## src/rtl/fetch_unit.sv

```systemverilog
// fetch_unit: instruction-fetch initiator for a synchronous-read instruction
// memory. Owns the PC, issues one word address per cycle, tracks the
// single-cycle read latency and buffers returned words in a small FIFO that
// feeds decode over valid/ready. Redirects flush wrong-path data.
// Optional build macro FETCH_PERF_CNT_EN adds fetched/stall counters.
module fetch_unit #(
  parameter int unsigned FIFO_DEPTH = 2,
  parameter logic [31:0] RESET_PC   = 32'h0000_0000
) (
  input  logic        clk,
  input  logic        rst_n,
  output logic [31:0] imem_addr_out,
  input  logic [31:0] imem_data_in,
  input  logic        redirect_valid_in,
  input  logic [31:0] redirect_pc_in,
  output logic        inst_valid_out,
  input  logic        inst_ready_in,
  output logic [31:0] inst_out,
  output logic [31:0] inst_pc_out
`ifdef FETCH_PERF_CNT_EN
  ,
  output logic [31:0] fetched_count_out,
  output logic [31:0] stall_count_out
`endif
);

  localparam int unsigned PW = $clog2(FIFO_DEPTH);
  localparam int unsigned CW = $clog2(FIFO_DEPTH + 1);
  localparam int unsigned OW = CW + 1;

  logic [31:0]   pc_q;
  logic [31:0]   req_pc_q;
  logic          req_q;
  logic [31:0]   fifo_inst [FIFO_DEPTH];
  logic [31:0]   fifo_pc   [FIFO_DEPTH];
  logic [PW-1:0] rd_ptr;
  logic [PW-1:0] wr_ptr;
  logic [CW-1:0] count;

  logic [31:0]   target;
  logic          redirect;
  logic          pop;
  logic          push;
  logic          credit;
  logic [OW-1:0] occupancy;

  assign target   = {redirect_pc_in[31:2], 2'b00};
  // Gated by rst_n so the address stays at RESET_PC throughout reset.
  assign redirect = redirect_valid_in & rst_n;

  assign inst_valid_out = (count != '0);
  assign inst_out       = fifo_inst[rd_ptr];
  assign inst_pc_out    = fifo_pc[rd_ptr];
  assign imem_addr_out  = redirect ? target : pc_q;

  // Handshake, response acceptance and issue credit.
  // Occupancy counts the in-flight word so issuing never overruns the FIFO.
  always_comb begin
    pop       = inst_valid_out & inst_ready_in;
    push      = req_q & ~redirect;
    occupancy = OW'(count) + OW'(req_q) - OW'(pop);
    credit    = (occupancy < OW'(FIFO_DEPTH));
  end

  // PC, in-flight request tracking and FIFO pointers; redirect has priority.
  always_ff @(posedge clk or negedge rst_n) begin
    if (!rst_n) begin
      pc_q     <= RESET_PC;
      req_q    <= 1'b0;
      req_pc_q <= '0;
      rd_ptr   <= '0;
      wr_ptr   <= '0;
      count    <= '0;
    end else if (redirect) begin
      pc_q     <= target + 32'd4;
      req_q    <= 1'b1;
      req_pc_q <= target;
      rd_ptr   <= '0;
      wr_ptr   <= '0;
      count    <= '0;
    end else begin
      if (credit) begin
        req_q    <= 1'b1;
        req_pc_q <= pc_q;
        pc_q     <= pc_q + 32'd4;
      end else begin
        req_q    <= 1'b0;
      end
      if (push) wr_ptr <= wr_ptr + 1'b1;
      if (pop)  rd_ptr <= rd_ptr + 1'b1;
      count <= count + CW'(push) - CW'(pop);
    end
  end

  // Instruction buffer storage; cleared on reset so the head is never X.
  always_ff @(posedge clk or negedge rst_n) begin
    if (!rst_n) begin
      for (int unsigned i = 0; i < FIFO_DEPTH; i++) begin
        fifo_inst[i] <= '0;
        fifo_pc[i]   <= '0;
      end
    end else if (push) begin
      fifo_inst[wr_ptr] <= imem_data_in;
      fifo_pc[wr_ptr]   <= req_pc_q;
    end
  end

`ifdef FETCH_PERF_CNT_EN
  // Delivered-instruction and decode-stall counters; redirects leave them alone.
  always_ff @(posedge clk or negedge rst_n) begin
    if (!rst_n) begin
      fetched_count_out <= '0;
      stall_count_out   <= '0;
    end else begin
      if (pop) fetched_count_out <= fetched_count_out + 32'd1;
      if (inst_valid_out && !inst_ready_in) stall_count_out <= stall_count_out + 32'd1;
    end
  end
`endif

endmodule

```

## config.mk

```make
export PLATFORM = asap7
export DESIGN_NAME = fetch_unit
export DESIGN_NICKNAME = d
export VERILOG_FILES = /design/src/rtl/fetch_unit.sv
export SDC_FILE = /design/constraint.sdc
export NUM_CORES = 1
export LEC_CHECK = 0
export BUFFER_PORTS_ARGS = -buffer_cell BUFx2_ASAP7_75t_R
export CORE_ASPECT_RATIO = 1.5
export CORE_MARGIN = 1.2
export CORE_UTILIZATION = 39
export CORNER = BC
export DETAILED_ROUTE_END_ITERATION = 16
export GPL_ROUTABILITY_DRIVEN = 0
export HOLD_SLACK_MARGIN = 10.0
export PLACE_DENSITY = 0.7
export SYNTH_ARGS = -nofsm -noshare
export SYNTH_HDL_FRONTEND = slang
export SYNTH_SLANG_ARGS = --single-unit
```

## constraint.sdc

```tcl
# times in ps, capacitances in fF
create_clock -name clk -period 290 [get_ports clk]
set_input_delay 43.5 -clock clk [delete_from_list [all_inputs] [get_ports clk]]
set_output_delay 43.5 -clock clk [all_outputs]
set_load 0.5 [all_outputs]
```

==> flow_metrics.py, run 1 <==
metrics = {
    "sta": {
        "fin_tns_setup_ps": 0,
        "setup_viol": 0,
        "clock.fmax_mhz": 3640,
        "slew_headroom": 0.336,
        "whs_ps": 16.3,
        "drv_slew": 0,
        "fin_crit_sh": 0.948,
        "period_minus_slack_ps": 275,
        "worst_slack_ps": 15.2,
        "skew_ps": 7.66,
        "hold_viol": 0,
        "rsz0062_at_grt": "false",
        "tightest_slew_ps": 212,
    },
    "routing": {
        "vias": 10249,
        "drtIter0Drc": 179,
        "drc": 0,
        "dr.pass1.iters": 3,
        "wl_um": 3140,
        "routedWlPerCell_um": 1.99,
        "antenna_left": 0,
        "via_per_inst": 6.48,
    },
    "cts": {
        "cts_tree": "built",
        "cts_max_level": 4,
        "path_clk_slew_ps": 12,
        "cts_buffer_depth": 2,
        "numCtsBuffers": 17,
        "clock_sinks": 189,
        "root_buffer": "BUFx8",
        "clk_latency_ps": 63,
    },
    "power_and_ir_drop": {
        "powerDensity_nw_per_um2": 33000,
        "ir_worst_vdd_uv": 11500,
        "p_leak_uw": 0.0915,
        "finalPower_uw": 6090,
    },
    "setup_path": {
        "end_kind": "flop",
        "crit_arrival_ps": 321,
        "max_stage_delay_ps": 54,
        "rrSetupSlack_ps": 15,
        "worst-setup-path-type": "reg2reg",
        "crit_required_ps": 336,
        "crit_chain": "AO21x1 > OAI21x1 > AND2x2 > BUFx24 > OR3x1 > OAI21x1",
        "cp_common_cell": "OAI21x1",
        "startpoint_type": "flop",
        "path_max_fanout": 94,
        "cp_slowest_cell": "DFFASRHQNx1",
    },
    "grt": {
        "grt_pass1_wl_um": 5000,
        "grt_pass1_vias": 9576,
        "grt_busiest_layer": "M2",
        "track_usage": 0.0786,
        "m2_usage": 0.184,
        "grt.overflow.total": 0,
        "grtUsagem3": 0.158,
        "grt_max_degree": 95,
        "grt_use_m4": 0.0245,
    },
    "yosys": {
        "yosysMostFrequentCell": "DFFASRHQNx1",
        "yosysTopAreaCellShare": 0.478,
        "syn_inst": 1028,
        "synthArstFlopShare": 1.00,
        "synth.distinct_cells": 37,
        "ys_ff_latch": 189,
        "synth_top_area_cell": "DFFASRHQNx1",
        "ys_warn_count": 1,
        "yosysSeqAreaShare": 0.478,
        "synth_flop_cell": "DFFASRHQNx1",
        "synth_common_cells": "DFFASRHQNx1 (189), NAND2x1 (150), OA21x2 (146), AO21x1 (86), BUFx2 (81)",
        "post_synth.cell_area_avg_um2": 0.146,
        "netlist_area_um2": 150,
        "synth.area.top_cells": "DFFASRHQNx1 (48%), OA21x2 (9.9%), NAND2x1 (8.8%)",
    },
    "run": {
        "cap_viol_max_count": 0,
    },
    "final_layout": {
        "nFillCells": 2005,
        "areaGrowthSynthToFinish_pct": 23.1,
        "drive_above_1_share": 0.387,
        "insertedDiodeCount": 0,
        "fin_cells": 1581,
        "finalNetCount": 1460,
    },
    "floorplanning": {
        "dieArea_um2": 486,
        "ios": 165,
        "std_cell_rows": 88,
        "start_util": 0.396,
        "chipHeight_um": 26.4,
        "core_um2": 378,
        "die_w_um": 18.4,
    },
    "placement": {
        "dp_slack_ps": 17.5,
        "placedCellCount": 1483,
        "hpwl_um": 2220,
        "port_buffers": 158,
    },
    "status": {
        "status": "finished clean",
    },
    "hold_path": {
        "hp-class": "in2reg",
    },
}
-- state kept, by name, summed over array words and instances (netlist names) --
name       count
count          2
wr_ptr         1
req_q          1
fifo_pc       60
req_pc_q      30
rd_ptr         1
pc_q          30
fifo_inst     64
-- worst max-delay path, delay by kind of cell (launching register included) --
kind	cells	cell delay, ps
DFF	1	54
AOI/OAI and AO/OA	3	43
and+or+nand+nor	2	73
buffers and inverters	1	24
-- final timing paths --
check | start | to | depth (start not counted)
max reg2reg | count[0] | pc_q[6] | 6
max in group asynchronous | rst_n | req_pc_q[29] | 5
min | inst_ready_in | count[1] | 4
min reg2reg | pc_q[6] | pc_q[6] | 1
min in group asynchronous | rst_n | pc_q[14] | 3
max | count[0] | pc_q[6] | 6
-- where the power goes --
part | switching [uW] | leakage [uW] | internal, uW
Clock | 488 | 0.00697 | 582
Sequential | 389 | 0.0225 | 1720
Combinational | 1360 | 0.0620 | 1550
Total | 2230 | 0.0915 | 3860
-- what timing repair did --
action,CTS,global route
hold endpoints to repair,81,0
setup endpoints to repair,0,0
gates resized for setup,0,0
setup buffers,0,0
hold buffers,66,0
-- cells in the final DEF, fill, tap and decap left out, types with 2 or more instances in the layout --
master        instances
AND2x2               67
AND2x4                2
AND3x1               22
AND3x2                2
AND4x1               17
AND4x2                2
AND5x1                3
AO21x1               86
AO31x2                8
AOI211x1             10
AOI21x1              50
AOI221x1              4
BUFx16f              16
BUFx2               223
BUFx24                2
BUFx3                14
BUFx6f               12
CKINVDCx6p67          6
CKINVDCx8             2
DFFASRHQNx1         189
INVx1                71
INVx4                 2
INVx5                 4
NAND2x1             150
NOR2x1               51
OA21x2              146
OA22x2                5
OAI21x1               4
OR2x2                10
OR3x1                 6
TIEHIx1             189
TIELOx1               4
XNOR2x2               6
XOR2x2                9
-- area by class of cell --
type / instances / area (um^2) / area share
flip-flops and latches: 189 / 71.6 / 0.388
clock inverters: 15 / 3.67 / 0.0199
well taps: 176 / 5.13 / 0.0278
multi-input cells: 667 / 66.8 / 0.362
clock buffers: 17 / 5.31 / 0.0288
tie cells: 193 / 8.44 / 0.0458
inverters: 72 / 3.16 / 0.0172
repair buffers: 252 / 20.2 / 0.110
-- metal layers --
metal | vias up | wire [um] | part of all wire
M7 | - | 0 | 0
M6 | 0 | 0 | 0
M5 | 0 | 65 | 0.021
M4 | 69 | 262 | 0.083
M3 | 501 | 1550 | 0.49
M2 | 5785 | 1260 | 0.40
M1 | 3894 | - | -
-- metrics by stage --
stage / util / instance area [um^2]
6_report: 0.487 / 184
3_5_place_dp: 0.451 / 171
5_1_grt: 0.487 / 184
3_3_place_gp: 0.451 / 171
2_1_floorplan: - / 158
4_1_cts: 0.487 / 184
-- logic make-up (layout without fill, tap and decap cells) --
family | count (synthesis) | count (layout) | share of synthesized area
simple gates | 336 | 336 | 0.201
other cells | 2 | 193 | 0.000584
flops | 189 | 189 | 0.478
xor+xnor | 15 | 15 | 0.0161
compound gates | 316 | 316 | 0.229
buf+inv | 170 | 356 | 0.0755
Note: power is estimated with default switching activity, not from simulation.
==> inputs of run 2 (changes only) <==
--- a/config.mk
+++ b/config.mk
@@ -8,12 +8,12 @@
 export BUFFER_PORTS_ARGS = -buffer_cell BUFx2_ASAP7_75t_R
 export CORE_ASPECT_RATIO = 1.5
 export CORE_MARGIN = 1.2
-export CORE_UTILIZATION = 39
+export CORE_UTILIZATION = 47
 export CORNER = BC
 export DETAILED_ROUTE_END_ITERATION = 16
 export GPL_ROUTABILITY_DRIVEN = 0
 export HOLD_SLACK_MARGIN = 10.0
-export PLACE_DENSITY = 0.7
+export PLACE_DENSITY = 0.79
 export SYNTH_ARGS = -nofsm -noshare
 export SYNTH_HDL_FRONTEND = slang
 export SYNTH_SLANG_ARGS = --single-unit
==> flow_metrics.py, run 2 (same netlist as run 1, synthesis figures left out) <==
metrics = {
    "power_and_ir_drop": {
        "ir_worst_vdd_uv": 12100,
        "powerDensity_nw_per_um2": 33100,
        "power.internal_uw": 3870,
        "p_sw_frac": 0.358,
        "p_leak_uw": 0.0904,
        "power_frac_clock": 0.174,
        "combPwrFrac": 0.476,
        "switching_power_uw": 2160,
        "finalPower_uw": 6020,
        "pwr-share-seq": 0.350,
    },
    "final_layout": {
        "most-common-layout-cells": "BUFx2 (225), DFFASRHQNx1 (189), TIEHIx1 (189), NAND2x1 (150), OA21x2 (146)",
        "drive_above_1_share": 0.388,
        "areaGrowthSynthToFinish_pct": 21.4,
        "largest_registers": "fifo_inst: 64 flops, fifo_pc: 60 flops",
        "finalNetCount": 1461,
        "insertedDiodeCount": 0,
        "largest_register": "fifo_inst",
        "final_common_cell": "BUFx2",
        "largest_reg_flops": 64,
    },
    "sta": {
        "tightest_slew_ps": 199,
        "rsz0062_at_grt": "false",
        "slew_headroom": 0.379,
        "clock.fmax_mhz": 3450,
        "skew_ps": 8.08,
        "fin_crit_sh": 0.998,
        "setup_viol": 0,
        "fin_tns_setup_ps": 0,
        "drv_slew": 0,
        "hold_viol": 0,
        "period_minus_slack_ps": 290,
    },
    "hold_path": {
        "hp-start": "redirect_pc_in[3]",
        "whs_path_depth": 3,
        "hp-class": "in2reg",
        "holdPathEnd": "req_pc_q[3]",
    },
    "routing": {
        "antenna_left": 0,
        "vias": 10245,
        "via_per_inst": 6.54,
        "routedWlPerCell_um": 1.91,
        "drc": 0,
        "drtIter0Drc": 223,
        "dr.pass1.iters": 4,
        "wl_um": 3000,
    },
    "floorplanning": {
        "chipHeight_um": 24.3,
        "core_um2": 314,
        "die_w_um": 17.0,
        "start_util": 0.478,
        "std_cell_rows": 80,
        "ios": 165,
        "dieArea_um2": 412,
    },
    "grt": {
        "m2_usage": 0.197,
        "grt_busiest_layer": "M2",
        "grt_use_m4": 0.0311,
        "grtUsagem3": 0.184,
        "grt_pass1_wl_um": 4800,
        "track_usage": 0.0895,
        "grt.overflow.total": 0,
        "grt_max_degree": 95,
        "grt_pass1_vias": 9661,
    },
    "setup_path": {
        "cp_top_family": "flip-flops",
        "crit_required_ps": 247,
        "rrSetupSlack_ps": 34,
        "path_max_fanout": 80,
        "end_kind": "output port",
        "crit_chain": "BUFx6f > NAND2x1 > OA21x2 > BUFx2",
        "cp_slowest_cell": "DFFASRHQNx1",
        "startpoint": "rd_ptr",
        "startpoint_type": "flop",
        "max_stage_delay_ps": 45,
        "r2r-start": "count[0]",
        "worst-setup-path-type": "reg2out",
        "r2r-end": "pc_q[8]",
        "crit_buf_inv": 2,
        "rr_worst_depth": 6,
        "crit_arrival_ps": 246,
    },
    "cts": {
        "clk_latency_ps": 63,
        "path_clk_slew_ps": 13,
        "clock_sinks": 189,
        "cts_max_level": 4,
        "root_buffer": "BUFx8",
        "cts_buffer_depth": 2,
        "numCtsBuffers": 17,
        "cts_tree": "built",
    },
    "placement": {
        "hpwl_um": 2120,
        "port_buffers": 158,
    },
    "status": {
        "status": "finished clean",
    },
    "run": {
        "cap_viol_max_count": 0,
    },
}
run 2: changes by cell type in the layout (fill, tap and decap cells not counted), sizes merged:
cell / delta
BUF: +7
CKINVDC: -7
INV: +1
run 2: worst max-delay path by stage:
stage | slack [ps] | end | cells after the start
2_1_floorplan | 60 | pc_q[18] | 9
3_3_place_gp | 8 | pc_q[31] | 7
3_5_place_dp | 5 | pc_q[31] | 7
4_1_cts | 12 | imem_addr_out[30] | 9
5_1_grt | 0.5 | imem_addr_out[30] | 9
6_report | 0.5 | inst_out[14] | 4
run 2: what timing repair did:
item,CTS,global route
gates resized for setup,0,0
hold buffers,66,0
setup endpoints to repair,0,0
setup buffers,0,0
hold endpoints to repair,65,0
run 2: worst min-delay path, stage by stage:
cell and delay, ps:
BUFx2 12, OA21x2 19, OA21x2 16
run 2: area by class of cell:
type | instances | area [um^2]
sequential | 189 | 71.6
multi-input combinational | 667 | 66.8
tie | 193 | 8.44
clock buffer | 23 | 6.21
inverter | 72 | 3.16
clock inverter | 9 | 1.31
fill | 1590 | 132
tap | 160 | 4.67
timing repair buffer | 253 | 19.6
run 2: power groups by stage:
stage / logic, uW / registers [uW] / clock network [uW]
2_1_floorplan: 2360 / 2080 / 0
3_3_place_gp: 2810 / 2120 / 0
3_5_place_dp: 2850 / 2130 / 0
4_1_cts: 2870 / 2110 / 1060
5_1_grt: 3010 / 2140 / 1090
6_report: 2870 / 2110 / 1050
run 2: layer usage:
metal | wire, um | vias up
M1 | - | 3896
M2 | 1060 | 5713
M3 | 1520 | 560
M4 | 325 | 76
M5 | 91 | 0
M6 | 0 | 0
M7 | 0 | -
run 2: stage by stage:
| stage | hold WS, ps | cells | setup WS [ps] | instance area (um^2) | utilization |
|---|---|---|---|---|---|
| 6_report | 15.3 | 1566 | 0.469 | 182 | 0.580 |
| 5_1_grt | 13.5 | 1566 | 0.534 | 182 | 0.580 |
| 4_1_cts | 13.0 | 1566 | 11.9 | 182 | 0.580 |
| 3_5_place_dp | 39.6 | 1468 | 4.74 | 170 | 0.540 |
| 3_3_place_gp | 39.0 | 1468 | 8.02 | 170 | 0.540 |
| 2_1_floorplan | 26.6 | 1219 | 59.7 | 158 | - |
==> inputs of run 3 (changes only) <==
==> constraint.sdc (replaced) <==
# times in ps, capacitances in fF
create_clock -name clk -period 290 [get_ports clk]
set_input_delay 14.5 -clock clk [delete_from_list [all_inputs] [get_ports clk]]
set_output_delay 14.5 -clock clk [all_outputs]
set_load 0.5 [all_outputs]
==> flow_metrics.py, run 3 (same netlist as run 1, synthesis figures left out) <==
metrics = {
    "placement": {
        "port_buffers": 158,
        "dp_slack_ps": 27.7,
        "hpwl_um": 2130,
        "dpl-instance-area_um2": 169,
    },
    "cts": {
        "numCtsBuffers": 17,
        "clk_latency_ps": 61,
        "cts_setup_buffers": 0,
        "root_buffer": "BUFx8",
        "ctsHoldBuffers": 196,
        "clock_sinks": 189,
        "path_clk_slew_ps": 12,
        "cts_tree": "built",
        "post_cts_resize_count": 0,
        "cts_max_level": 4,
        "cts_buffer_depth": 2,
    },
    "final_layout": {
        "largest_register": "fifo_inst",
        "largest_registers": "fifo_inst: 64 flops, fifo_pc: 60 flops",
        "areaGrowthSynthToFinish_pct": 27.4,
        "final_area_um2": 191,
        "finalNetCount": 1587,
        "largest_reg_flops": 64,
        "final_common_cell": "BUFx2",
        "insertedDiodeCount": 0,
        "regArea_um2": 71.6,
        "nFillCells": 1460,
        "drive_above_1_share": 0.438,
        "multi_input_area_um2": 66.8,
        "most-common-layout-cells": "BUFx2 (355), DFFASRHQNx1 (189), TIEHIx1 (189), NAND2x1 (150), OA21x2 (146)",
    },
    "power_and_ir_drop": {
        "combPwrFrac": 0.488,
        "power_frac_clock": 0.170,
        "pwr-share-seq": 0.342,
        "power.internal_uw": 3950,
        "switching_power_uw": 2220,
        "powerDensity_nw_per_um2": 32300,
        "p_leak_uw": 0.0954,
        "ir_worst_vdd_uv": 14200,
        "finalPower_uw": 6170,
        "p_sw_frac": 0.360,
    },
    "sta": {
        "period_minus_slack_ps": 279,
        "slew_headroom": 0.382,
        "skew_ps": 5.16,
        "fin_crit_sh": 0.963,
        "fin_tns_setup_ps": 0,
        "tightest_slew_ps": 198,
        "clock.fmax_mhz": 3580,
        "setup_viol": 0,
        "worst_slack_ps": 10.8,
        "rsz0062_at_grt": "false",
        "drv_slew": 0,
        "hold_viol": 0,
    },
    "floorplanning": {
        "start_util": 0.478,
        "die_w_um": 17.0,
        "chipHeight_um": 24.3,
        "core_um2": 314,
        "ios": 165,
        "std_cell_rows": 80,
        "dieArea_um2": 412,
    },
    "routing": {
        "drc": 0,
        "routedWlPerCell_um": 1.86,
        "wl_um": 3140,
        "antenna_left": 0,
        "dr.pass1.iters": 4,
        "vias": 10834,
        "via_per_inst": 6.40,
        "drtIter0Drc": 158,
    },
    "run": {
        "cap_viol_max_count": 0,
    },
    "setup_path": {
        "r2r-end": "pc_q[8]",
        "end_kind": "flop",
        "rrSetupSlack_ps": 37,
        "r2r-start": "count[0]",
        "rr_worst_depth": 6,
        "path_max_fanout": 67,
        "startpoint_type": "input port",
        "crit_arrival_ps": 329,
        "crit_required_ps": 340,
        "worst-setup-path-type": "in2reg",
    },
    "grt": {
        "grt_pass1_vias": 10202,
        "grt_pass1_wl_um": 5070,
        "grt_max_degree": 95,
        "grt.overflow.total": 0,
        "track_usage": 0.0943,
    },
    "status": {
        "status": "finished clean",
    },
    "hold_path": {
        "hp-start": "inst_ready_in",
        "holdPathEnd": "count[1]",
        "hp-class": "in2reg",
        "whs_path_depth": 6,
    },
}
run 3: worst max-delay path by stage:
| stage | depth (start not counted) | endpoint | slack, ps | from |
|---|---|---|---|---|
| 3_3_place_gp | 8 | pc_q[31] | 30 | redirect_valid_in |
| 3_5_place_dp | 8 | pc_q[31] | 28 | redirect_valid_in |
| 2_1_floorplan | 7 | pc_q[25] | 77 | pc_q[3] |
| 6_report | 11 | fifo_inst[52] | 11 | rst_n |
| 5_1_grt | 11 | fifo_inst[56] | 10 | rst_n |
| 4_1_cts | 13 | pc_q[31] | 33 | rst_n |
run 3: metrics by stage:
stage                     std cells  utilization  hold WS (ps)
final                          1692        0.609          14.1
after global routing           1692        0.609          12.2
after CTS                      1691        0.608          10.7
after detailed placement       1463        0.538          24.5
after global placement         1463        0.538          24.7
after floorplan                1219            -         -2.40
run 3: power by group through the flow:
stage	logic, uW	registers [uW]	clock network, uW
floorplan	2360	2080	0
finish	3010	2110	1050
detailed placement	2830	2130	0
CTS	3000	2110	1060
global placement	2800	2120	0
global route	3170	2140	1090
run 3: critical path, cell delays in order:
cell and delay, ps:
BUFx2 11, BUFx2 12, BUFx2 12, BUFx5 19
NAND2x2 43, BUFx3 33, AND3x2 25, BUFx6f 20
NOR2x1 20, AO21x1 20, BUFx2 14
run 3: routing by layer:
metal	wire length (um)	vias to the layer above	GRT usage
M1	-	4148	-
M2	1070	5962	0.201
M3	1670	649	0.205
M4	325	75	0.0282
M5	80	0	0.0238
M6	0	0	0
M7	0	-	0
run 3: final cells by class:
cell class                 instances  area share
clock buffer                      21      0.0312
multi-input combinational        667       0.350
clock inverter                    11     0.00932
tie                              193      0.0442
sequential                       189       0.375
timing repair buffer             379       0.149
tap                              160      0.0244
inverter                          72      0.0166
